Note: the PDK is modified. The flow below ran on ASAP7 with modified .lib files, in which the cells' delays, pin capacitances and power were randomly rescaled. The results are therefore not those of the original ASAP7. The other PDK files (.lef, .gds, wire RC) are unchanged.

===== config.mk =====
export PLATFORM = asap7
export DESIGN_NAME = calc_core_param
export DESIGN_NICKNAME = d
export VERILOG_FILES = /design/src/rtl/calc_core_param.sv
export SDC_FILE = /design/constraint.sdc
export NUM_CORES = 1
export LEC_CHECK = 0
export BUFFER_PORTS_ARGS = -buffer_cell BUFx2_ASAP7_75t_R
export CORE_MARGIN = 1
export CORE_UTILIZATION = 40
export CORNER = TC
export CTS_CLUSTER_DIAMETER = 5
export DETAILED_ROUTE_END_ITERATION = 8
export HOLD_SLACK_MARGIN = 3.0
export SLEW_MARGIN = 20
export SYNTH_ARGS = -nofsm -noshare
export SYNTH_HDL_FRONTEND = slang
export SYNTH_SLANG_ARGS = --single-unit
export TC_NLDM_LIB_FILES = /design/modified/asap7sc7p5t_AO_RVT_TT_nldm_211120.lib /design/modified/asap7sc7p5t_INVBUF_RVT_TT_nldm_220122.lib /design/modified/asap7sc7p5t_OA_RVT_TT_nldm_211120.lib /design/modified/asap7sc7p5t_SIMPLE_RVT_TT_nldm_211120.lib /design/modified/asap7sc7p5t_SEQ_RVT_TT_nldm_220123.lib
export TNS_END_PERCENT = 30

===== constraint.sdc =====
# times in ps, capacitances in fF
create_clock -name clk -period 285 [get_ports clk]
set_input_delay 14.25 -clock clk [delete_from_list [all_inputs] [get_ports clk]]
set_output_delay 14.25 -clock clk [all_outputs]
set_load 3 [all_outputs]

===== src/rtl/calc_core_param.sv =====
// Stepped calculator core: load-A / load-B / execute / show sequencer with
// a registered ALU result, status flags and a multiplexed hex-display scanner.
module calc_core_param #(
   parameter int unsigned WIDTH    = 16,
   parameter int unsigned DIGITS   = WIDTH / 4,
   parameter int unsigned SCAN_DIV = 50000
) (
   input  logic              clk,
   input  logic              clear,
   input  logic              next,
   input  logic [2:0]        MS,
   input  logic [WIDTH-1:0]  Din,
   input  logic              level,
   output logic [WIDTH-1:0]  Alu_out,
   output logic              Done_out,
   output logic [3:0]        flags,
   output logic [2:0]        state_out,
   output logic [3:0]        digit,
   output logic [DIGITS-1:0] LEDsel
);

   localparam int unsigned CW = $clog2(SCAN_DIV);
   localparam int unsigned IW = (DIGITS > 1) ? $clog2(DIGITS) : 1;
   localparam int unsigned DW = 4 * DIGITS;

   typedef enum logic [2:0] {
      S_IDLE   = 3'd0,
      S_LOAD_A = 3'd1,
      S_LOAD_B = 3'd2,
      S_EXEC   = 3'd3,
      S_SHOW   = 3'd4
   } state_e;

   state_e           state_q, state_d;
   logic [WIDTH-1:0] a_q, a_d, b_q, b_d, alu_q, alu_d;
   logic [2:0]       op_q, op_d;
   logic [3:0]       flags_q, flags_d;
   logic             done_q, done_d;
   logic             next_q;
   logic [CW-1:0]    cnt_q, cnt_d;
   logic [IW-1:0]    idx_q, idx_d;

   logic             step_c;
   logic [WIDTH:0]   sum_c, dif_c;
   logic [WIDTH-1:0] res_c, disp_c;
   logic [DW-1:0]    disp_ext_c;
   logic             carry_c, ovf_c;

   assign step_c = next & ~next_q;
   assign sum_c  = {1'b0, a_q} + {1'b0, b_q};
   assign dif_c  = {1'b0, a_q} - {1'b0, b_q};

   // ALU on the held operands; only sampled into alu_q/flags_q in EXEC
   always_comb begin
      res_c   = '0;
      carry_c = 1'b0;
      ovf_c   = 1'b0;
      case (op_q)
         3'b000: begin
            res_c   = sum_c[WIDTH-1:0];
            carry_c = sum_c[WIDTH];
            ovf_c   = (a_q[WIDTH-1] == b_q[WIDTH-1]) && (sum_c[WIDTH-1] != a_q[WIDTH-1]);
         end
         3'b001: begin
            res_c   = dif_c[WIDTH-1:0];
            carry_c = dif_c[WIDTH];
            ovf_c   = (a_q[WIDTH-1] != b_q[WIDTH-1]) && (dif_c[WIDTH-1] != a_q[WIDTH-1]);
         end
         3'b010: res_c = a_q & b_q;
         3'b011: res_c = a_q | b_q;
         3'b100: res_c = a_q ^ b_q;
         3'b101: begin
            res_c   = {a_q[WIDTH-2:0], 1'b0};
            carry_c = a_q[WIDTH-1];
         end
         3'b110: begin
            res_c   = {1'b0, a_q[WIDTH-1:1]};
            carry_c = a_q[0];
         end
         default: res_c = a_q;
      endcase
   end

   // Step sequencer and operand/result capture
   always_comb begin
      state_d = state_q;
      a_d     = a_q;
      b_d     = b_q;
      op_d    = op_q;
      alu_d   = alu_q;
      flags_d = flags_q;
      case (state_q)
         S_IDLE:   if (step_c) state_d = S_LOAD_A;
         S_LOAD_A: if (step_c) begin
            state_d = S_LOAD_B;
            a_d     = Din;
         end
         S_LOAD_B: if (step_c) begin
            state_d = S_EXEC;
            b_d     = Din;
            op_d    = MS;
         end
         S_EXEC: begin
            state_d = S_SHOW;
            alu_d   = res_c;
            flags_d = {carry_c, ovf_c, res_c[WIDTH-1], (res_c == '0)};
         end
         S_SHOW:   if (step_c) state_d = S_LOAD_A;
         default:  state_d = S_IDLE;
      endcase
      done_d = (state_d == S_SHOW);
   end

   // Digit-slot timer and digit index
   always_comb begin
      cnt_d = cnt_q + CW'(1);
      idx_d = idx_q;
      if (cnt_q == CW'(SCAN_DIV - 1)) begin
         cnt_d = '0;
         idx_d = (idx_q == IW'(DIGITS - 1)) ? '0 : idx_q + IW'(1);
      end
   end

   always_comb begin
      case (state_q)
         S_LOAD_A, S_LOAD_B: disp_c = Din;
         S_EXEC, S_SHOW:     disp_c = level ? a_q : alu_q;
         default:            disp_c = '0;
      endcase
      disp_ext_c = DW'(disp_c);
   end

   always_ff @(posedge clk or negedge clear) begin
      if (!clear) begin
         state_q <= S_IDLE;
         a_q     <= '0;
         b_q     <= '0;
         op_q    <= '0;
         alu_q   <= '0;
         flags_q <= '0;
         done_q  <= 1'b0;
         next_q  <= 1'b1;  // a button held through reset must not count as a step
         cnt_q   <= '0;
         idx_q   <= '0;
      end else begin
         state_q <= state_d;
         a_q     <= a_d;
         b_q     <= b_d;
         op_q    <= op_d;
         alu_q   <= alu_d;
         flags_q <= flags_d;
         done_q  <= done_d;
         next_q  <= next;
         cnt_q   <= cnt_d;
         idx_q   <= idx_d;
      end
   end

   assign Alu_out   = alu_q;
   assign flags     = flags_q;
   assign Done_out  = done_q;
   assign state_out = state_q;
   assign digit     = 4'(disp_ext_c >> {idx_q, 2'b00});
   assign LEDsel    = ~(DIGITS'(1) << idx_q);

endmodule


===== asap7_excerpts/config.mk =====
# From asap7/config.mk (excerpt)
# The design's config.mk overrides what is set with ?=.
export DONT_USE_CELLS          = *x1p*_ASAP7* *xp*_ASAP7*
export DONT_USE_CELLS          += SDF* ICG*
export IO_PLACER_H             ?= M4
export IO_PLACER_V             ?= M5
export MIN_ROUTING_LAYER       ?= M2
export MIN_CLK_ROUTING_LAYER   ?= M4
export MAX_ROUTING_LAYER       ?= M7

===== asap7_excerpts/tech.lef =====
# From asap7/lef/asap7_tech_1x_201209.lef (excerpt)
LAYER M2
  TYPE ROUTING ;
  DIRECTION HORIZONTAL ;
  WIDTH 0.018 ;
  PITCH 0.045 0.036 ;
END M2
LAYER M3
  TYPE ROUTING ;
  DIRECTION VERTICAL ;
  PITCH 0.036 ;
  WIDTH 0.018 ;
END M3
LAYER M4
  TYPE ROUTING ;
  DIRECTION HORIZONTAL ;
  PITCH 0.048 ;
  WIDTH 0.024 ;
END M4
LAYER M5
  TYPE ROUTING ;
  DIRECTION VERTICAL ;
  PITCH 0.048 ;
  WIDTH 0.024 ;
END M5
LAYER M6
  TYPE ROUTING ;
  DIRECTION HORIZONTAL ;
  PITCH 0.064 ;
  WIDTH 0.032 ;
END M6
LAYER M7
  TYPE ROUTING ;
  DIRECTION VERTICAL ;
  PITCH 0.064 ;
  WIDTH 0.032 ;
  TYPE ROUTING ;
  DIRECTION VERTICAL ;
END M7
# From asap7/lef/asap7sc7p5t_28_R_1x_220121a.lef (excerpt)
SITE asap7sc7p5t
  CLASS CORE ;
  SIZE 0.054 BY 0.270 ;
END asap7sc7p5t

===== asap7_excerpts/setRC.tcl =====
# From asap7/setRC.tcl (excerpt)
# Resistance in kohm and capacitance in fF, per um of wire. Final timing uses extracted values instead.
set_layer_rc -layer M2 -resistance 4.62311E-02 -capacitance 1.84542E-01
set_layer_rc -layer M3 -resistance 3.63251E-02 -capacitance 1.53955E-01
set_layer_rc -layer M4 -resistance 2.03083E-02 -capacitance 1.89434E-01
set_layer_rc -layer M5 -resistance 1.93005E-02 -capacitance 1.71593E-01
set_layer_rc -layer M6 -resistance 1.18619E-02 -capacitance 1.76146E-01
set_layer_rc -layer M7 -resistance 1.25311E-02 -capacitance 1.47030E-01
set_wire_rc -signal -resistance 3.23151E-02 -capacitance 1.73323E-01
set_wire_rc -clock -resistance 5.13971E-02 -capacitance 1.44549E-01

===== asap7_excerpts/modified/cells.lib =====
/* modified .lib (not the original values) */
/* Excerpt of the modified library that the flow read. Cells: for some kinds of gate, the type with
   the most instances after synthesis of run 1. Some cells of the worst setup path after layout of
   run 1 are included. Some of that path's arcs have their delay table, with only the index points
   near the path's slews and loads. Where several tables fit an arc's edges, the slowest sets its
   delay; tables that set no delay on this path are left out. The other tables are samples, cut to
   their first index points. Units and nominal conditions, the same in each file, are given once.
   Everything else is left out. */
/* /design/modified/asap7sc7p5t_AO_RVT_TT_nldm_211120.lib (modified) */
library (asap7sc7p5t_AO_RVT_TT_nldm_211120) {
  delay_model : table_lookup;
  capacitive_load_unit (1,ff);
  leakage_power_unit : "1pW";
  time_unit : "1ps";
  voltage_unit : "1V";
  nom_voltage : 0.7;
  lu_table_template (delay_template_7x7_x1) {
    variable_1 : input_net_transition;
    variable_2 : total_output_net_capacitance;
  }
  power_lut_template (power_template_7x7_x1) {
    variable_1 : input_transition_time;
    variable_2 : total_output_net_capacitance;
  }
  cell (AO21x1_ASAP7_75t_R) {
    area : 0.08748;
    leakage_power () {
      value : 60.6665;
    }
    pin (Y) {
      direction : output;
      function : "(A1 * A2) + (B)";
      internal_power () {
        related_pin : "B";
        when : "(!A1 * !A2)";
        rise_power (power_template_7x7_x1) {
          index_1 ("5, 10");
          index_2 ("0.72, 1.44");
          values ( \
            "0.0889434, 0.0925109", \
            "0.0852826, 0.0886486" \
          );
        }
      }
    }
    pin (A1) {
      direction : input;
      capacitance : 0.544905;
    }
    pin (A2) {
      direction : input;
      capacitance : 0.55862;
    }
    pin (B) {
      direction : input;
      capacitance : 0.559322;
    }
  }
  cell (AO32x1_ASAP7_75t_R) {
    area : 0.11664;
    pin (Y) {
      direction : output;
      function : "(A1 * A2 * A3) + (B1 * B2)";
      timing () {
        related_pin : "B1";
        timing_sense : positive_unate;
        timing_type : combinational;
        when : "(A1 * A2 * !A3 * B2)";
        cell_rise (delay_template_7x7_x1) {
          index_1 ("5, 10");
          index_2 ("1.44, 2.88, 5.76");
          values ( \
            "17.1352, 21.4028, 29.0483", \
            "18.1471, 22.4147, 30.0682" \
          );
        }
      }
    }
    pin (A1) {
      direction : input;
      capacitance : 0.492351;
    }
    pin (A2) {
      direction : input;
      capacitance : 0.408535;
    }
    pin (A3) {
      direction : input;
      capacitance : 0.45602;
    }
    pin (B1) {
      direction : input;
      capacitance : 0.43419;
    }
    pin (B2) {
      direction : input;
      capacitance : 0.39311;
    }
  }
}
/* /design/modified/asap7sc7p5t_INVBUF_RVT_TT_nldm_220122.lib (modified) */
library (asap7sc7p5t_INVBUF_RVT_TT_nldm_211120) {
  lu_table_template (delay_template_7x7_x1) {
    variable_1 : input_net_transition;
    variable_2 : total_output_net_capacitance;
  }
  cell (BUFx2_ASAP7_75t_R) {
    area : 0.0729;
    leakage_power () {
      value : 66.8487;
    }
    pin (Y) {
      direction : output;
      function : "A";
      timing () {
        related_pin : "A";
        timing_sense : positive_unate;
        timing_type : combinational;
        cell_rise (delay_template_7x7_x1) {
          index_1 ("5, 10, 20");
          index_2 ("1.44, 2.88");
          values ( \
            "10.4549, 12.5018", \
            "11.5523, 13.5562", \
            "13.5467, 15.5641" \
          );
        }
      }
    }
    pin (A) {
      direction : input;
      capacitance : 0.528936;
    }
  }
  cell (INVx1_ASAP7_75t_R) {
    area : 0.04374;
    leakage_power () {
      value : 18.9288;
    }
    pin (Y) {
      direction : output;
      function : "!A";
      timing () {
        related_pin : "A";
        timing_sense : negative_unate;
        timing_type : combinational;
        cell_rise (delay_template_7x7_x1) {
          index_1 ("20, 40, 80");
          index_2 ("1.44, 2.88, 5.76");
          values ( \
            "8.39773, 11.6405, 17.8516", \
            "11.3842, 15.5299, 21.979", \
            "15.4678, 21.3074, 29.8758" \
          );
        }
      }
    }
    pin (A) {
      direction : input;
      capacitance : 0.719116;
    }
  }
}
/* /design/modified/asap7sc7p5t_OA_RVT_TT_nldm_211120.lib (modified) */
library (asap7sc7p5t_OA_RVT_TT_nldm_211120) {
  lu_table_template (delay_template_7x7_x1) {
    variable_1 : input_net_transition;
    variable_2 : total_output_net_capacitance;
  }
  cell (OA211x2_ASAP7_75t_R) {
    area : 0.11664;
    pin (Y) {
      direction : output;
      function : "(A1 * B * C) + (A2 * B * C)";
      timing () {
        related_pin : "A2";
        timing_sense : positive_unate;
        timing_type : combinational;
        cell_rise (delay_template_7x7_x1) {
          index_1 ("10, 20, 40");
          index_2 ("1.44, 2.88");
          values ( \
            "14.819, 17.0948", \
            "16.4948, 18.7877", \
            "19.5845, 21.8467" \
          );
        }
      }
    }
    pin (A1) {
      direction : input;
      capacitance : 0.497854;
    }
    pin (A2) {
      direction : input;
      capacitance : 0.527246;
    }
    pin (B) {
      direction : input;
      capacitance : 0.401688;
    }
    pin (C) {
      direction : input;
      capacitance : 0.412543;
    }
  }
  cell (OA21x2_ASAP7_75t_R) {
    area : 0.10206;
    leakage_power () {
      value : 65.7941;
    }
    pin (Y) {
      direction : output;
      function : "(A1 * B) + (A2 * B)";
    }
    pin (A1) {
      direction : input;
      capacitance : 0.565778;
    }
    pin (A2) {
      direction : input;
      capacitance : 0.596589;
    }
    pin (B) {
      direction : input;
      capacitance : 0.584107;
    }
  }
}
/* /design/modified/asap7sc7p5t_SIMPLE_RVT_TT_nldm_211120.lib (modified) */
library (asap7sc7p5t_SIMPLE_RVT_TT_nldm_211120) {
  lu_table_template (delay_template_7x7_x1) {
    variable_1 : input_net_transition;
    variable_2 : total_output_net_capacitance;
  }
  power_lut_template (power_template_7x7_x1) {
    variable_1 : input_transition_time;
    variable_2 : total_output_net_capacitance;
  }
  cell (AND2x2_ASAP7_75t_R) {
    area : 0.08748;
    leakage_power () {
      value : 58.4165;
    }
    pin (Y) {
      direction : output;
      function : "(A * B)";
    }
    pin (A) {
      direction : input;
      capacitance : 0.492993;
    }
    pin (B) {
      direction : input;
      capacitance : 0.536848;
    }
  }
  cell (AND4x1_ASAP7_75t_R) {
    area : 0.10206;
    pin (Y) {
      direction : output;
      function : "(A * B * C * D)";
      timing () {
        related_pin : "D";
        timing_sense : positive_unate;
        timing_type : combinational;
        cell_rise (delay_template_7x7_x1) {
          index_1 ("5, 10");
          index_2 ("0.72, 1.44");
          values ( \
            "14.2025, 16.1995", \
            "14.6385, 16.6353" \
          );
        }
      }
    }
    pin (A) {
      direction : input;
      capacitance : 0.606512;
    }
    pin (B) {
      direction : input;
      capacitance : 0.563571;
    }
    pin (C) {
      direction : input;
      capacitance : 0.56029;
    }
    pin (D) {
      direction : input;
      capacitance : 0.579135;
    }
  }
  cell (MAJx2_ASAP7_75t_R) {
    area : 0.13122;
    leakage_power () {
      value : 135.682;
    }
    pin (Y) {
      direction : output;
      function : "(A * B) + (A * C) + (B * C)";
      timing () {
        related_pin : "C";
        timing_sense : positive_unate;
        timing_type : combinational;
        when : "(!A * B)";
        cell_fall (delay_template_7x7_x1) {
          index_1 ("10, 20, 40");
          index_2 ("1.44, 2.88, 5.76");
          values ( \
            "17.5237, 19.6927, 23.2635", \
            "19.2797, 21.4492, 25.0197", \
            "22.4613, 24.6239, 28.2054" \
          );
        }
      }
    }
    pin (A) {
      direction : input;
      capacitance : 0.633475;
    }
    pin (B) {
      direction : input;
      capacitance : 1.19537;
    }
    pin (C) {
      direction : input;
      capacitance : 1.01655;
    }
  }
  cell (NAND2x1_ASAP7_75t_R) {
    area : 0.08748;
    leakage_power () {
      value : 44.7054;
    }
    pin (Y) {
      direction : output;
      function : "(!A) + (!B)";
      timing () {
        related_pin : "A";
        timing_sense : negative_unate;
        timing_type : combinational;
        cell_rise (delay_template_7x7_x1) {
          index_1 ("5, 10, 20");
          index_2 ("1.44, 2.88");
          values ( \
            "11.8738, 17.0193", \
            "13.4871, 18.6154", \
            "16.6915, 21.8834" \
          );
        }
      }
    }
    pin (A) {
      direction : input;
      capacitance : 1.14861;
    }
    pin (B) {
      direction : input;
      capacitance : 1.14878;
    }
  }
  cell (NOR2x1_ASAP7_75t_R) {
    area : 0.08748;
    leakage_power () {
      value : 43.4933;
    }
    pin (Y) {
      direction : output;
      function : "(!A * !B)";
      timing () {
        related_pin : "A";
        timing_sense : negative_unate;
        timing_type : combinational;
        cell_rise (delay_template_7x7_x1) {
          index_1 ("5, 10, 20");
          index_2 ("0.72, 1.44, 2.88");
          values ( \
            "5.7926, 7.54369, 10.9934", \
            "6.73104, 8.49596, 11.9636", \
            "8.22103, 10.1849, 13.6711" \
          );
        }
      }
      internal_power () {
        related_pin : "B";
        rise_power (power_template_7x7_x1) {
          index_1 ("5, 10");
          index_2 ("0.72, 1.44");
          values ( \
            "0.244047, 0.24883", \
            "0.23631, 0.243669" \
          );
        }
      }
    }
    pin (A) {
      direction : input;
      capacitance : 1.13154;
    }
    pin (B) {
      direction : input;
      capacitance : 1.14941;
    }
  }
  cell (OR2x2_ASAP7_75t_R) {
    area : 0.08748;
    leakage_power () {
      value : 102.126;
    }
    pin (Y) {
      direction : output;
      function : "(A) + (B)";
    }
    pin (A) {
      direction : input;
      capacitance : 0.623262;
    }
    pin (B) {
      direction : input;
      capacitance : 0.64054;
    }
  }
  cell (OR5x1_ASAP7_75t_R) {
    area : 0.11664;
    pin (Y) {
      direction : output;
      function : "(A) + (B) + (C) + (D) + (E)";
      timing () {
        related_pin : "D";
        timing_sense : positive_unate;
        timing_type : combinational;
        cell_fall (delay_template_7x7_x1) {
          index_1 ("5, 10, 20");
          index_2 ("1.44, 2.88, 5.76");
          values ( \
            "27.5584, 31.6374, 38.2787", \
            "28.207, 32.2692, 38.9197", \
            "29.3287, 33.4048, 40.0453" \
          );
        }
      }
    }
    pin (A) {
      direction : input;
      capacitance : 0.635493;
    }
    pin (B) {
      direction : input;
      capacitance : 0.57769;
    }
    pin (C) {
      direction : input;
      capacitance : 0.575647;
    }
    pin (D) {
      direction : input;
      capacitance : 0.576422;
    }
    pin (E) {
      direction : input;
      capacitance : 0.622311;
    }
  }
  cell (TIEHIx1_ASAP7_75t_R) {
    area : 0.04374;
    leakage_power () {
      value : 0.587478;
    }
    pin (H) {
      direction : output;
      function : "1";
    }
  }
  cell (XNOR2x2_ASAP7_75t_R) {
    area : 0.16038;
    leakage_power () {
      value : 99.3455;
    }
    pin (Y) {
      direction : output;
      function : "(A * B) + (!A * !B)";
      timing () {
        related_pin : "A";
        timing_sense : positive_unate;
        timing_type : combinational;
        when : "B";
        cell_rise (delay_template_7x7_x1) {
          index_1 ("5, 10");
          index_2 ("1.44, 2.88, 5.76");
          values ( \
            "16.7581, 19.5862, 24.4431", \
            "17.6417, 20.4695, 25.3273" \
          );
        }
      }
    }
    pin (A) {
      direction : input;
      capacitance : 1.00183;
    }
    pin (B) {
      direction : input;
      capacitance : 0.968558;
    }
  }
}
/* /design/modified/asap7sc7p5t_SEQ_RVT_TT_nldm_220123.lib (modified) */
library (asap7sc7p5t_SEQ_RVT_TT_nldm_220123) {
  lu_table_template (delay_template_7x7) {
    variable_1 : input_net_transition;
    variable_2 : total_output_net_capacitance;
  }
  power_lut_template (passive_power_template_7x1) {
    variable_1 : input_transition_time;
  }
  cell (DFFASRHQNx1_ASAP7_75t_R) {
    area : 0.37908;
    leakage_power () {
      value : 106.765;
    }
    pin (QN) {
      direction : output;
      function : "IQN";
      timing () {
        related_pin : "CLK";
        timing_sense : non_unate;
        timing_type : rising_edge;
        cell_fall (delay_template_7x7) {
          index_1 ("10, 20, 40");
          index_2 ("5.76, 11.52, 23.04");
          values ( \
            "46.1297, 58.2366, 79.9495", \
            "48.0131, 60.121, 81.8345", \
            "51.1893, 63.3058, 85.0024" \
          );
        }
      }
    }
    pin (CLK) {
      direction : input;
      capacitance : 0.398093;
      internal_power () {
        when : "(!D * !RESETN * !SETN * !QN)";
        rise_power (passive_power_template_7x1) {
          index_1 ("5, 10, 20");
          values ( \
            "0.218951, 0.216569, 0.212567" \
          );
        }
      }
    }
    pin (D) {
      direction : input;
      capacitance : 0.483044;
    }
    pin (RESETN) {
      direction : input;
      capacitance : 0.636219;
    }
    pin (SETN) {
      direction : input;
      capacitance : 0.928327;
    }
    ff (IQN,IQNN) {
      clear : "!SETN";
      clocked_on : "CLK";
      next_state : "!D";
      preset : "!RESETN";
    }
  }
}

(results with the modified .lib)
# Cells and area after synthesis of run 1, for the excerpt's cell types
# synth_cells_by_type
lib_cell,count,total_area_um2
AO21x1,89,7.786
DFFASRHQNx1,76,28.810
INVx1,65,2.843
BUFx2,61,4.447
NOR2x1,60,5.249
OA21x2,47,4.797
OA211x2,45,5.249
AND2x2,45,3.937
NAND2x1,45,3.937
OR2x2,44,3.849
XNOR2x2,19,3.047
MAJx2,16,2.100
AND4x1,11,1.123
AO32x1,10,1.166
OR5x1,6,0.700
TIEHIx1,1,0.044
types not in the excerpt (27),175,22.234
total,815,101.316

# Worst setup path after layout of run 1, arc by arc
# Loads are pin plus wire capacitance. Wire resistance can move a delay away from a plain table lookup.
# layout_launch
path_type,reg2reg
launch_clk_at_ps,38.6
# layout_arcs
lib_cell,arc,edge_in_out,input_wire_delay_ps,in_slew_ps,fanout,output_load_fF,arc_delay_ps
DFFASRHQNx1,CLK -> QN,rise -> fall,0.0,16.3,9,6.68,48.9
INVx1,A -> Y,fall -> rise,0.9,36.3,3,5.03,19.4
FAx1,B -> CON,rise -> fall,0.5,28.6,3,2.56,20.7
MAJx2,C -> Y,fall -> fall,0.2,28.0,1,0.65,19.4
OA21x2,A2 -> Y,fall -> fall,0.0,5.9,5,5.11,17.3
OR5x1,D -> Y,fall -> fall,0.7,13.8,2,1.94,30.0
NAND2x1,A -> Y,fall -> rise,0.1,14.5,2,1.62,15.5
OA211x2,A2 -> Y,rise -> rise,0.1,19.1,1,0.52,14.9
AO32x1,B1 -> Y,rise -> rise,0.1,5.7,2,2.00,18.9
OA21x2,B -> Y,rise -> rise,0.2,15.9,1,0.74,12.4
AND4x1,D -> Y,rise -> rise,0.1,5.0,1,1.10,15.2
AND5x1,E -> Y,rise -> rise,0.2,8.6,1,0.66,19.4
AO21x2,B -> Y,rise -> rise,0.0,7.7,1,0.53,9.3
# layout_path_end
arrival_time_ps,302.9
t_required_ps,315.2
slack_ps,12.3

(results with the modified .lib)
==> results.py, run 1 <==
metrics = {
    "finish": {
        "nNetsFinal": 996,
        "drive_above_1_share_pct": 41.9,
        "final_cell_mix": "BUFx2, AO21x1, DFFASRHQNx1, TIEHIx1, INVx1",
        "fillCellCount": 1336,
        "post-route-util_pct": 46.3,
        "seq_area_um2": 28.8,
        "num_antenna_cells": 0,
        "area_delta_synth_final_pct": 13.5,
        "final_common_cell": "BUFx2",
        "instances_no_fill": 1091,
        "multi_input_area_um2": 64.0,
    },
    "power_and_ir_drop": {
        "cellLeakagePower_nw": 38.4,
        "irDropWorstVdd_mv": 8.41,
        "cellPowerDensity_nw_per_um2": 27800,
    },
    "placed_design": {
        "gp_congestion": 0.610,
        "dpl.hpwl_um": 2040,
        "dp.cells": 1030,
        "pre_cts_ws_ps": 17.3,
        "port_buffers": 54,
    },
    "worst_setup_path": {
        "cp_max_fo": 9,
        "critPathMaxStageDelay_ps": 49,
        "timing.rr.start": "b_q[1]",
        "crit_start": "b_q[1]",
        "cp-end-kind": "flop",
        "crit_required_ps": 315,
        "cp.arrival_ps": 303,
        "path_cells": "INVx1 -> FAx1 -> MAJx2 -> OA21x2 -> OR5x1 -> NAND2x1 -> OA211x2 -> AO32x1 -> OA21x2 -> AND4x1 -> AND5x1 -> AO21x2",
        "crit_top_cell": "OA21x2",
        "start_kind": "flop",
        "cp_slowest_cell": "DFFASRHQNx1",
        "critPathKind": "reg2reg",
    },
    "run_status": {
        "status": "finished, final reports clean",
    },
    "synth": {
        "yosysWarningCount": 1,
        "synthXorXnorAreaFrac_pct": 5.79,
        "synth.yosys.seq_area_share_pct": 28.4,
        "synth_adder_area_share_pct": 2.68,
        "ys.flop_type": "DFFASRHQNx1",
        "yosysUniqueCellTypes": 43,
        "synth-compound-area-share_pct": 29.4,
        "netlist_area_um2": 101,
        "synth_simple_gate_area_share_pct": 25.3,
        "synth-async-reset-ratio_pct": 100,
        "synth.avg_cell_area_um2": 0.124,
        "ys_seq_elements": 76,
        "syn_inst": 815,
        "synth_comb_area_leader": "compound AO/OA/AOI/OAI gates",
    },
    "timing": {
        "slew_viol_final": 0,
        "worst-slew-pin-transition_ps": 93.1,
        "fin_crit_sh_pct": 95.7,
        "period_minus_slack_ps": 273,
        "fin_tns_setup_ps": 0,
        "hold_slack_ps": 6.08,
        "relSlewSlack_pct": 70.9,
        "rsz0062_at_grt": "false",
        "setup_slack_ps": 12.3,
        "fmax_mhz": 3670,
        "setup_viol": 0,
        "finalClockSkew_ps": 4.55,
        "hold_viol": 0,
    },
    "die": {
        "die_w_um": 17.9,
        "die_h_um": 17.9,
        "placementRows": 58,
        "die_area_um2": 321,
        "initial_core_util_pct": 40.8,
        "io_pins": 55,
        "coreArea_um2": 249,
    },
    "grt": {
        "grt_pass1_wl_um": 4050,
        "grt_overflow": 0,
        "grt_pass1_vias": 7321,
        "grt_max_degree": 45,
        "gr-usage-all-layers_pct": 9.96,
    },
    "cts": {
        "cts.sinks": 76,
        "cts_inserted_buffers": 9,
        "cts_root_buf": "BUFx4",
        "ctsResizeCount": 0,
        "cts_tree": "built",
        "clock_path_buffers": 2,
        "clkTransAtPathRegs_ps": 21,
        "clk-insertion-delay-late_ps": 41,
        "htreeDepth": 3,
    },
    "run": {
        "cap_violations": 0,
    },
    "detailed_routing": {
        "antenna_left": 0,
        "firstDrtPassIters": 4,
        "via_per_inst": 7.67,
        "wirelength_um": 2670,
        "vias": 8373,
        "drcViolationCount": 0,
        "wire_per_inst_um": 2.45,
        "drt_iter0_drc": 221,
    },
    "hold_path": {
        "min_from": "next",
        "hold_path.class": "in2reg",
    },
}
## path summary, 6_finish.rpt
check	end	slack (ps)	depth (start not counted)
min in group asynchronous	state_out[0]	9	4
min	next_q	6	4
max	flags[0]	12	12
max reg2reg	flags[0]	12	12
max in group asynchronous	a_q[8]	219	5
min reg2reg	cnt_q[0]	33	0
## registers in the layout, indices dropped and copies added (netlist names)
signal     count
b_q           16
cnt_q         16
idx_q          2
state_out      2
Alu_out       15
flags          4
Done_out       1
a_q           16
next_q         1
op_q           3
## timing repair
action | 4_1_cts | 5_1_grt
setup buffers | 0 | 0
endpoints found under the hold margin | 68 | 2
hold buffers | 43 | 2
endpoints found under the setup margin | 0 | 0
## critical path: cells and delay by family, from the launching register on
kind                       cells  cell delay (ps)
DFF                            1               49
AOI/OAI and AO/OA              5               73
buffers and inverters          1               19
adders and majority gates      2               40
and+or+nand+nor                4               80
## synth_stat cells, drive strengths merged (4+ instances only)
cell type  number  area, µm²
AND2           45       3.94
AND3           18       1.59
AND4           11       1.12
AND5            4      0.467
AO21           90       7.89
AO22           10       1.31
AO221           9       1.31
AO32           10       1.17
AOI21           5      0.583
AOI22           4      0.583
BUF            71       5.64
DFFASRHQN      76       28.8
INV            65       2.84
MAJ            16       2.10
NAND2          45       3.94
NOR2           60       5.25
OA21           47       4.80
OA211          45       5.25
OA22           14       2.04
OA222           5      0.875
OAI21          14       1.63
OR2            44       3.85
OR3            34       2.97
OR4            11       1.12
OR5             6      0.700
XNOR2          25       4.10
XOR2           11       1.76
## layer usage
metal,part of all wire (%),GRT usage [%],vias to the layer above,wire length (µm)
M5,1.3,1.42,0,36
M2,40,24.7,4739,1070
M1,-,-,3081,-
M7,0,0,-,0
M4,8.9,1.87,51,237
M3,50,20.3,502,1330
M6,0,0,0,0
## kinds of logic (layout without fill, tap and decap cells)
kind of cell | count (synthesis) | in the layout
compound gates | 265 | 265
simple gates | 282 | 282
buf+inv | 136 | 221
xor+xnor | 36 | 36
flops | 76 | 76
other cells | 1 | 76
fa+ha+maj | 19 | 19
## per-stage QoR
| stage | area (µm²) | power, mW |
|---|---|---|
| 5_1_grt | 115 | 3.31 |
| 3_5_place_dp | 110 | 2.96 |
| 6_report | 115 | 3.19 |
| 4_1_cts | 115 | 3.18 |
| 3_3_place_gp | 110 | 2.96 |
| 2_1_floorplan | 105 | 2.59 |
## power breakdown
group / internal, mW / switching, mW / total [mW]
Sequential: 0.375 / 0.171 / 0.546
Clock: 0.0699 / 0.133 / 0.203
Combinational: 1.07 / 1.38 / 2.44
Total: 1.51 / 1.68 / 3.19
## cell type report
cell class | instances | share of cell area [%]
flip-flops and latches | 76 | 25.0
well taps | 116 | 2.94
clock buffers | 9 | 0.799
tie cells | 76 | 2.89
multi-input cells | 602 | 55.6
clock inverters | 7 | 0.786
repair buffers | 140 | 9.44
inverters | 65 | 2.47
(Power assumes the default switching activity.)
==> run 2: changes to the inputs <==
ABC_AREA = 1   (was unset)
CELL_PAD_IN_SITES_DETAIL_PLACEMENT = 2   (was unset)
CELL_PAD_IN_SITES_GLOBAL_PLACEMENT = 2   (was unset)
PLACE_DENSITY_LB_ADDON = 0.1   (was unset)
(results with the modified .lib)
==> run 2 against run 1 <==
Clock skew shrank 0.63 ps. Count of clock-buffer cells in the layout grew 1. Area after synthesis grew 5.3%. Flip-flop and latch count is the same. Register-to-register slack gained 20 ps. First-iteration DRC count shrank 18%. Synthesized cell count grew 12%. Sequential power grew 4.8%. Via count grew 5.1%. Total power grew 5.1%. Critical path type unchanged. Critical endpoint unchanged. Largest cell class unchanged.
==> results.py, run 2 <==
metrics = {
    "run_status": {
        "status": "finished, final reports clean",
    },
    "finish": {
        "instances_no_fill": 1187,
        "num_antenna_cells": 0,
        "drive_above_1_share_pct": 30.4,
        "final_cell_mix": "INVx1, BUFx2, NOR2x1",
        "largestRegisters": "a_q (16), b_q (16), cnt_q (16)",
        "multi_input_area_um2": 66.1,
        "seq_area_um2": 28.8,
        "fillCellCount": 1850,
        "nNetsFinal": 1088,
        "final_common_cell": "INVx1",
        "area_delta_synth_final_pct": 11.6,
        "post-route-util_pct": 45.2,
    },
    "cts": {
        "htreeDepth": 3,
        "ctsResizeCount": 0,
        "cts.sinks": 76,
        "clk-insertion-delay-late_ps": 39,
        "cts_root_buf": "BUFx4",
        "clkTransAtPathRegs_ps": 17,
        "cts_inserted_buffers": 9,
        "clock_path_buffers": 2,
        "cts_tree": "built",
    },
    "placed_design": {
        "pre_cts_ws_ps": 36.7,
        "port_buffers": 54,
        "gp_congestion": 0.599,
        "dp.cells": 1125,
        "dpl.hpwl_um": 2500,
    },
    "die": {
        "io_pins": 55,
        "die_area_um2": 336,
        "die_h_um": 18.3,
        "initial_core_util_pct": 40.5,
        "placementRows": 60,
        "coreArea_um2": 263,
        "die_w_um": 18.3,
    },
    "grt": {
        "grt_max_degree": 39,
        "use_m3_pct": 22.7,
        "grt_pass1_wl_um": 4730,
        "grt_use_m4_pct": 2.46,
        "gr-usage-all-layers_pct": 11.3,
        "grt_overflow": 0,
        "busiest_layer": "M2",
        "m2_usage_pct": 28.1,
        "grt_pass1_vias": 8025,
    },
    "timing": {
        "slew_viol_final": 0,
        "setup_slack_ps": 32.4,
        "rsz0062_at_grt": "false",
        "hold_viol": 0,
        "fmax_mhz": 3960,
        "fin_crit_sh_pct": 88.6,
        "period_minus_slack_ps": 253,
        "fin_tns_setup_ps": 0,
        "setup_viol": 0,
        "finalClockSkew_ps": 3.92,
        "worst-slew-pin-transition_ps": 136,
        "relSlewSlack_pct": 57.7,
    },
    "synth": {
        "synth_top_cells_by_count": "INVx1, NOR2x1, AO21x1",
        "yosys.area.top_type": "DFFASRHQNx1",
        "synth_area_leaders": "DFFASRHQNx1, OAI21x1, NOR2x1",
        "yosysWarningCount": 1,
        "ys.flop_type": "DFFASRHQNx1",
        "syn_inst": 910,
        "yosysUniqueCellTypes": 41,
        "yosysTopAreaCellShare_pct": 27.0,
        "synth_most_common_cell": "INVx1",
        "netlist_area_um2": 107,
        "ys_seq_elements": 76,
        "synth-async-reset-ratio_pct": 100,
        "synth.avg_cell_area_um2": 0.117,
        "synth.yosys.seq_area_share_pct": 27.0,
    },
    "worst_setup_path": {
        "cp-end-kind": "flop",
        "cp.arrival_ps": 281,
        "crit_required_ps": 314,
        "critPathKind": "reg2reg",
        "start_kind": "flop",
        "cp_max_fo": 6,
    },
    "run": {
        "cap_violations": 0,
    },
    "detailed_routing": {
        "drt_iter0_drc": 181,
        "wl_m4_um": 247,
        "via_per_inst": 7.41,
        "wirelength_um": 3170,
        "vias": 8799,
        "antenna_left": 0,
        "m2_length_um": 1350,
        "firstDrtPassIters": 3,
        "wire_per_inst_um": 2.67,
        "m3_wirelength_um": 1530,
        "drcViolationCount": 0,
    },
    "hold_path": {
        "hold_path.class": "in2reg",
    },
    "power_and_ir_drop": {
        "irDropWorstVdd_mv": 8.72,
        "cellPowerDensity_nw_per_um2": 28200,
        "total_power_mw": 3.36,
        "cellLeakagePower_nw": 38.0,
    },
}
-- run 2: changes by cell type after synthesis, sizes merged, moves of 17 or more --
cell	change
INV	+82
OAI21	+67
AND3	+51
OA211	-39
NOR2	+38
AND2	+37
AOI21	+36
OR2	-35
OR3	-31
NAND2	-20
AOI22	+17
BUF	-17
XNOR2	-17
-- run 2: kinds of logic (layout without fill, tap and decap cells) --
kind of cell             Yosys count  in the layout  share of synthesized area (%)
buffers and inverters            201            283                           11.0
XOR/XNOR                          26             26                           3.99
AO/OA/AOI/OAI                    298            298                           31.0
flip-flops                        76             76                           27.0
other                              1             76                         0.0410
AND/OR/NAND/NOR                  304            304                           26.3
adder cells (fa/ha/maj)            4              4                          0.697
-- run 2: worst paths after layout --
kind	startpoint	slack [ps]	end	depth (start not counted)
max	b_q[4]	32	flags[0]	15
min	next	7	next_q	4
max reg2reg	b_q[4]	32	flags[0]	15
min reg2reg	cnt_q[0]	30	cnt_q[0]	0
max in group asynchronous	clear	221	a_q[14]	4
min in group asynchronous	clear	9	Alu_out[1]	3
-- run 2: per-stage QoR --
step,hold slack (ps),cell area (µm²)
global placement,18.5,114
global route,5.80,119
detailed placement,18.6,114
CTS,4.84,119
finish,7.09,119
floorplan,-0.684,110
-- run 2: power breakdown --
part	internal (mW)	switching [mW]	total, mW	leakage [nW]
Clock	0.0788	0.123	0.202	0.880
Sequential	0.369	0.203	0.572	4.74
Combinational	0.908	1.67	2.58	32.4
Total	1.36	2.00	3.36	38.0
-- run 2: layer usage --
layer	vias up	share of wire [%]
M7	-	0
M6	0	0
M5	0	1.5
M4	50	7.8
M3	440	48
M2	5109	43
M1	3200	-
-- run 2: what timing repair did --
item,in CTS,in global routing
hold endpoints to repair,69,0
setup buffers,0,0
hold buffers,46,0
-- run 2: final cells by class --
class,instances,share of cell area (%)
clock buffer,10,0.918
clock inverter,6,0.453
inverter,147,5.54
multi-input combinational,632,55.5
sequential,76,24.2
tap,120,2.94
tie,76,2.79
timing repair buffer,120,7.64
-- run 2: critical path: stages, from the launching register on --
cell         delay (ps)
DFFASRHQNx1          47
XOR2x2               40
NAND2x2              12
OAI21x1              15
AND3x4               16
NOR2x1                6
OA21x2               16
FAx1                 24
INVx1                 6
OA22x2               11
OA211x2              15
OAI21x1               7
NOR2x1                7
AND2x4                9
INVx2                 3
OAI21x1               5
==> run 3: changes to the inputs <==
CELL_PAD_IN_SITES_DETAIL_PLACEMENT = 0   (was 2)
CELL_PAD_IN_SITES_GLOBAL_PLACEMENT = 1   (was 2)
CORE_MARGIN = 3   (was 1)
SLEW_MARGIN = 30   (was 20)
(results with the modified .lib)
==> run 3 against run 2 <==
Clock skew down 0.26 ps. Core utilization grew 0.80 points. Global-route usage fell by 4.3 points. Fmax shrank 0.22%. Die area is 48% higher. First-iteration DRC count is 50% lower. Sequential power barely moved. Largest cell class unchanged. Via count shrank 5.3%. Worst hold slack improved by 0.36 ps. Critical path type unchanged. Worst setup slack worse by 0.55 ps. Wire length fell by 6.6%. Critical endpoint unchanged.
==> results.py, run 3 (synthesized netlist as in run 2, its figures left out) <==
metrics = {
    "run_status": {
        "status": "finished, final reports clean",
    },
    "worst_setup_path": {
        "crit_family": "simple AND/OR/NAND/NOR gates",
        "crit_required_ps": 314,
        "timing.rr.start": "b_q[8]",
        "start_kind": "flop",
        "cp-end-kind": "flop",
        "r2r-end": "flags[0]",
        "regToRegSetupSlack_ps": 32,
        "cp.buffers_inverters": 2,
        "critPathMaxStageDelay_ps": 49,
        "cp.depth": 15,
        "cp.arrival_ps": 282,
        "critPathKind": "reg2reg",
        "ff2ff_path_depth": 15,
        "cp_max_fo": 7,
        "cp_slowest_cell": "DFFASRHQNx1",
        "path_cells": "XOR2x1 -> AND2x2 -> AND3x1 -> AND3x4 -> NOR2x1 -> OA21x2 -> FAx1 -> INVx1 -> OA22x2 -> OA211x2 -> OAI21x1 -> NOR2x1 -> AND2x4 -> INVx2 -> OAI21x1",
    },
    "power_and_ir_drop": {
        "cellPowerDensity_nw_per_um2": 28000,
        "p_comb_share_pct": 75.9,
        "seqPwrFrac_pct": 17.1,
        "clkPwrFrac_pct": 7.0,
        "cellLeakagePower_nw": 38.0,
        "swShare_pct": 58.8,
        "power_report.internal_total_mw": 1.38,
        "irDropWorstVdd_mv": 8.47,
        "p_sw_mw": 1.97,
    },
    "detailed_routing": {
        "firstDrtPassIters": 4,
        "drcViolationCount": 0,
        "antenna_left": 0,
        "wire_per_inst_um": 2.51,
        "drt_iter0_drc": 90,
        "via_per_inst": 7.06,
        "wirelength_um": 2960,
        "vias": 8335,
    },
    "die": {
        "die_area_um2": 499,
        "die_w_um": 22.3,
        "coreArea_um2": 259,
        "io_pins": 55,
        "die_h_um": 22.3,
        "initial_core_util_pct": 41.2,
        "placementRows": 59,
    },
    "placed_design": {
        "placed_area_um2": 114,
        "dp.cells": 1119,
        "gp_congestion": 0.595,
        "port_buffers": 54,
        "dpl.hpwl_um": 2400,
    },
    "finish": {
        "nNetsFinal": 1083,
        "fin_area_um2": 119,
        "final_common_cell": "INVx1",
        "seq_area_um2": 28.8,
        "area_delta_synth_final_pct": 11.7,
        "final_cell_mix": "INVx1, BUFx2, NOR2x1",
        "drive_above_1_share_pct": 30.0,
        "largestRegisters": "a_q (16), b_q (16), cnt_q (16)",
        "multi_input_area_um2": 66.1,
        "fillCellCount": 1477,
        "instances_no_fill": 1180,
        "num_antenna_cells": 0,
    },
    "run": {
        "cap_violations": 0,
    },
    "timing": {
        "period_minus_slack_ps": 253,
        "slew_viol_final": 0,
        "rsz0062_at_grt": "false",
        "hold_viol": 0,
        "worst-slew-pin-transition_ps": 132,
        "fin_crit_sh_pct": 88.8,
        "hold_slack_ps": 7.45,
        "relSlewSlack_pct": 58.7,
        "fmax_mhz": 3950,
        "fin_tns_setup_ps": 0,
        "finalClockSkew_ps": 3.66,
        "setup_viol": 0,
    },
    "cts": {
        "cts_tree": "built",
        "cts_inserted_buffers": 9,
        "htreeDepth": 3,
        "clk-insertion-delay-late_ps": 40,
        "ctsResizeCount": 0,
        "cts_root_buf": "BUFx4",
        "cts.sinks": 76,
        "clkTransAtPathRegs_ps": 18,
        "clock_path_buffers": 2,
    },
    "grt": {
        "grt_max_degree": 40,
        "grt_overflow": 0,
        "grt_pass1_vias": 7476,
        "gr-usage-all-layers_pct": 6.94,
        "grt_pass1_wl_um": 4360,
    },
    "hold_path": {
        "whs_path_depth": 4,
        "min_from": "MS[2]",
        "hold_path.class": "in2reg",
        "hold_path_end": "op_q[2]",
    },
}
-- run 3: cell count changes in the layout (fill, tap and decap cells not counted) --
cell	delta
INVx4	+1
INVx2	-1
BUFx2	-1
BUFx24	+1
BUFx8	-1
BUFx3	-4
CKINVDCx6p67	+1
INVx3	-1
-- run 3: through the flow --
stage	power [mW]	utilization [%]	setup WS (ps)
finish	3.34	46.0	31.9
global route	3.50	46.0	22.5
CTS	3.35	46.0	33.9
detailed placement	3.10	43.9	35.2
global placement	3.11	43.9	37.9
floorplan	2.81	-	46.9
-- run 3: area by class of cell --
class / instances / area share (%)
clock buffer: 10 / 1.14
tie: 76 / 2.79
tap: 118 / 2.89
clock inverter: 6 / 0.710
multi-input combinational: 632 / 55.5
sequential: 76 / 24.2
inverter: 147 / 5.53
timing repair buffer: 115 / 7.28
-- run 3: how the worst max path moves through the flow --
stage,to,slack [ps],from
2_1_floorplan,flags[0],47,a_q[4]
3_3_place_gp,flags[0],38,b_q[8]
3_5_place_dp,flags[0],35,b_q[8]
4_1_cts,flags[0],34,b_q[8]
5_1_grt,flags[0],22,b_q[8]
6_report,flags[0],32,b_q[8]
-- run 3: per-layer routing --
metal | part of all wire [%] | track usage (%) | up-vias | wire length (µm)
M1 | - | - | 3193 | -
M2 | 43 | 16.5 | 4716 | 1260
M3 | 47 | 13.6 | 381 | 1390
M4 | 8.6 | 2.29 | 45 | 255
M5 | 1.7 | 1.23 | 0 | 50
M6 | 0 | 0 | 0 | 0
M7 | 0 | 0 | - | 0
-- run 3: power by group through the flow --
stage	Clock (mW)	Combinational (mW)	Sequential (mW)
floorplan	0	2.35	0.458
global placement	0	2.54	0.571
detailed placement	0	2.53	0.574
CTS	0.239	2.54	0.569
global route	0.251	2.67	0.581
finish	0.235	2.54	0.571
-- run 3: worst reg2reg max path: cells and delay by family, from the launching register on --
kind / cells / stage delay, ps
compound gates: 5 / 54
xor+xnor: 1 / 39
fa+ha+maj: 1 / 25
buf+inv: 2 / 9
flops: 1 / 49
simple gates: 6 / 69
-- run 3: timing repair --
item	in CTS	in global routing
hold buffers	44	1
setup buffers	0	0
endpoints found under the hold margin	75	1
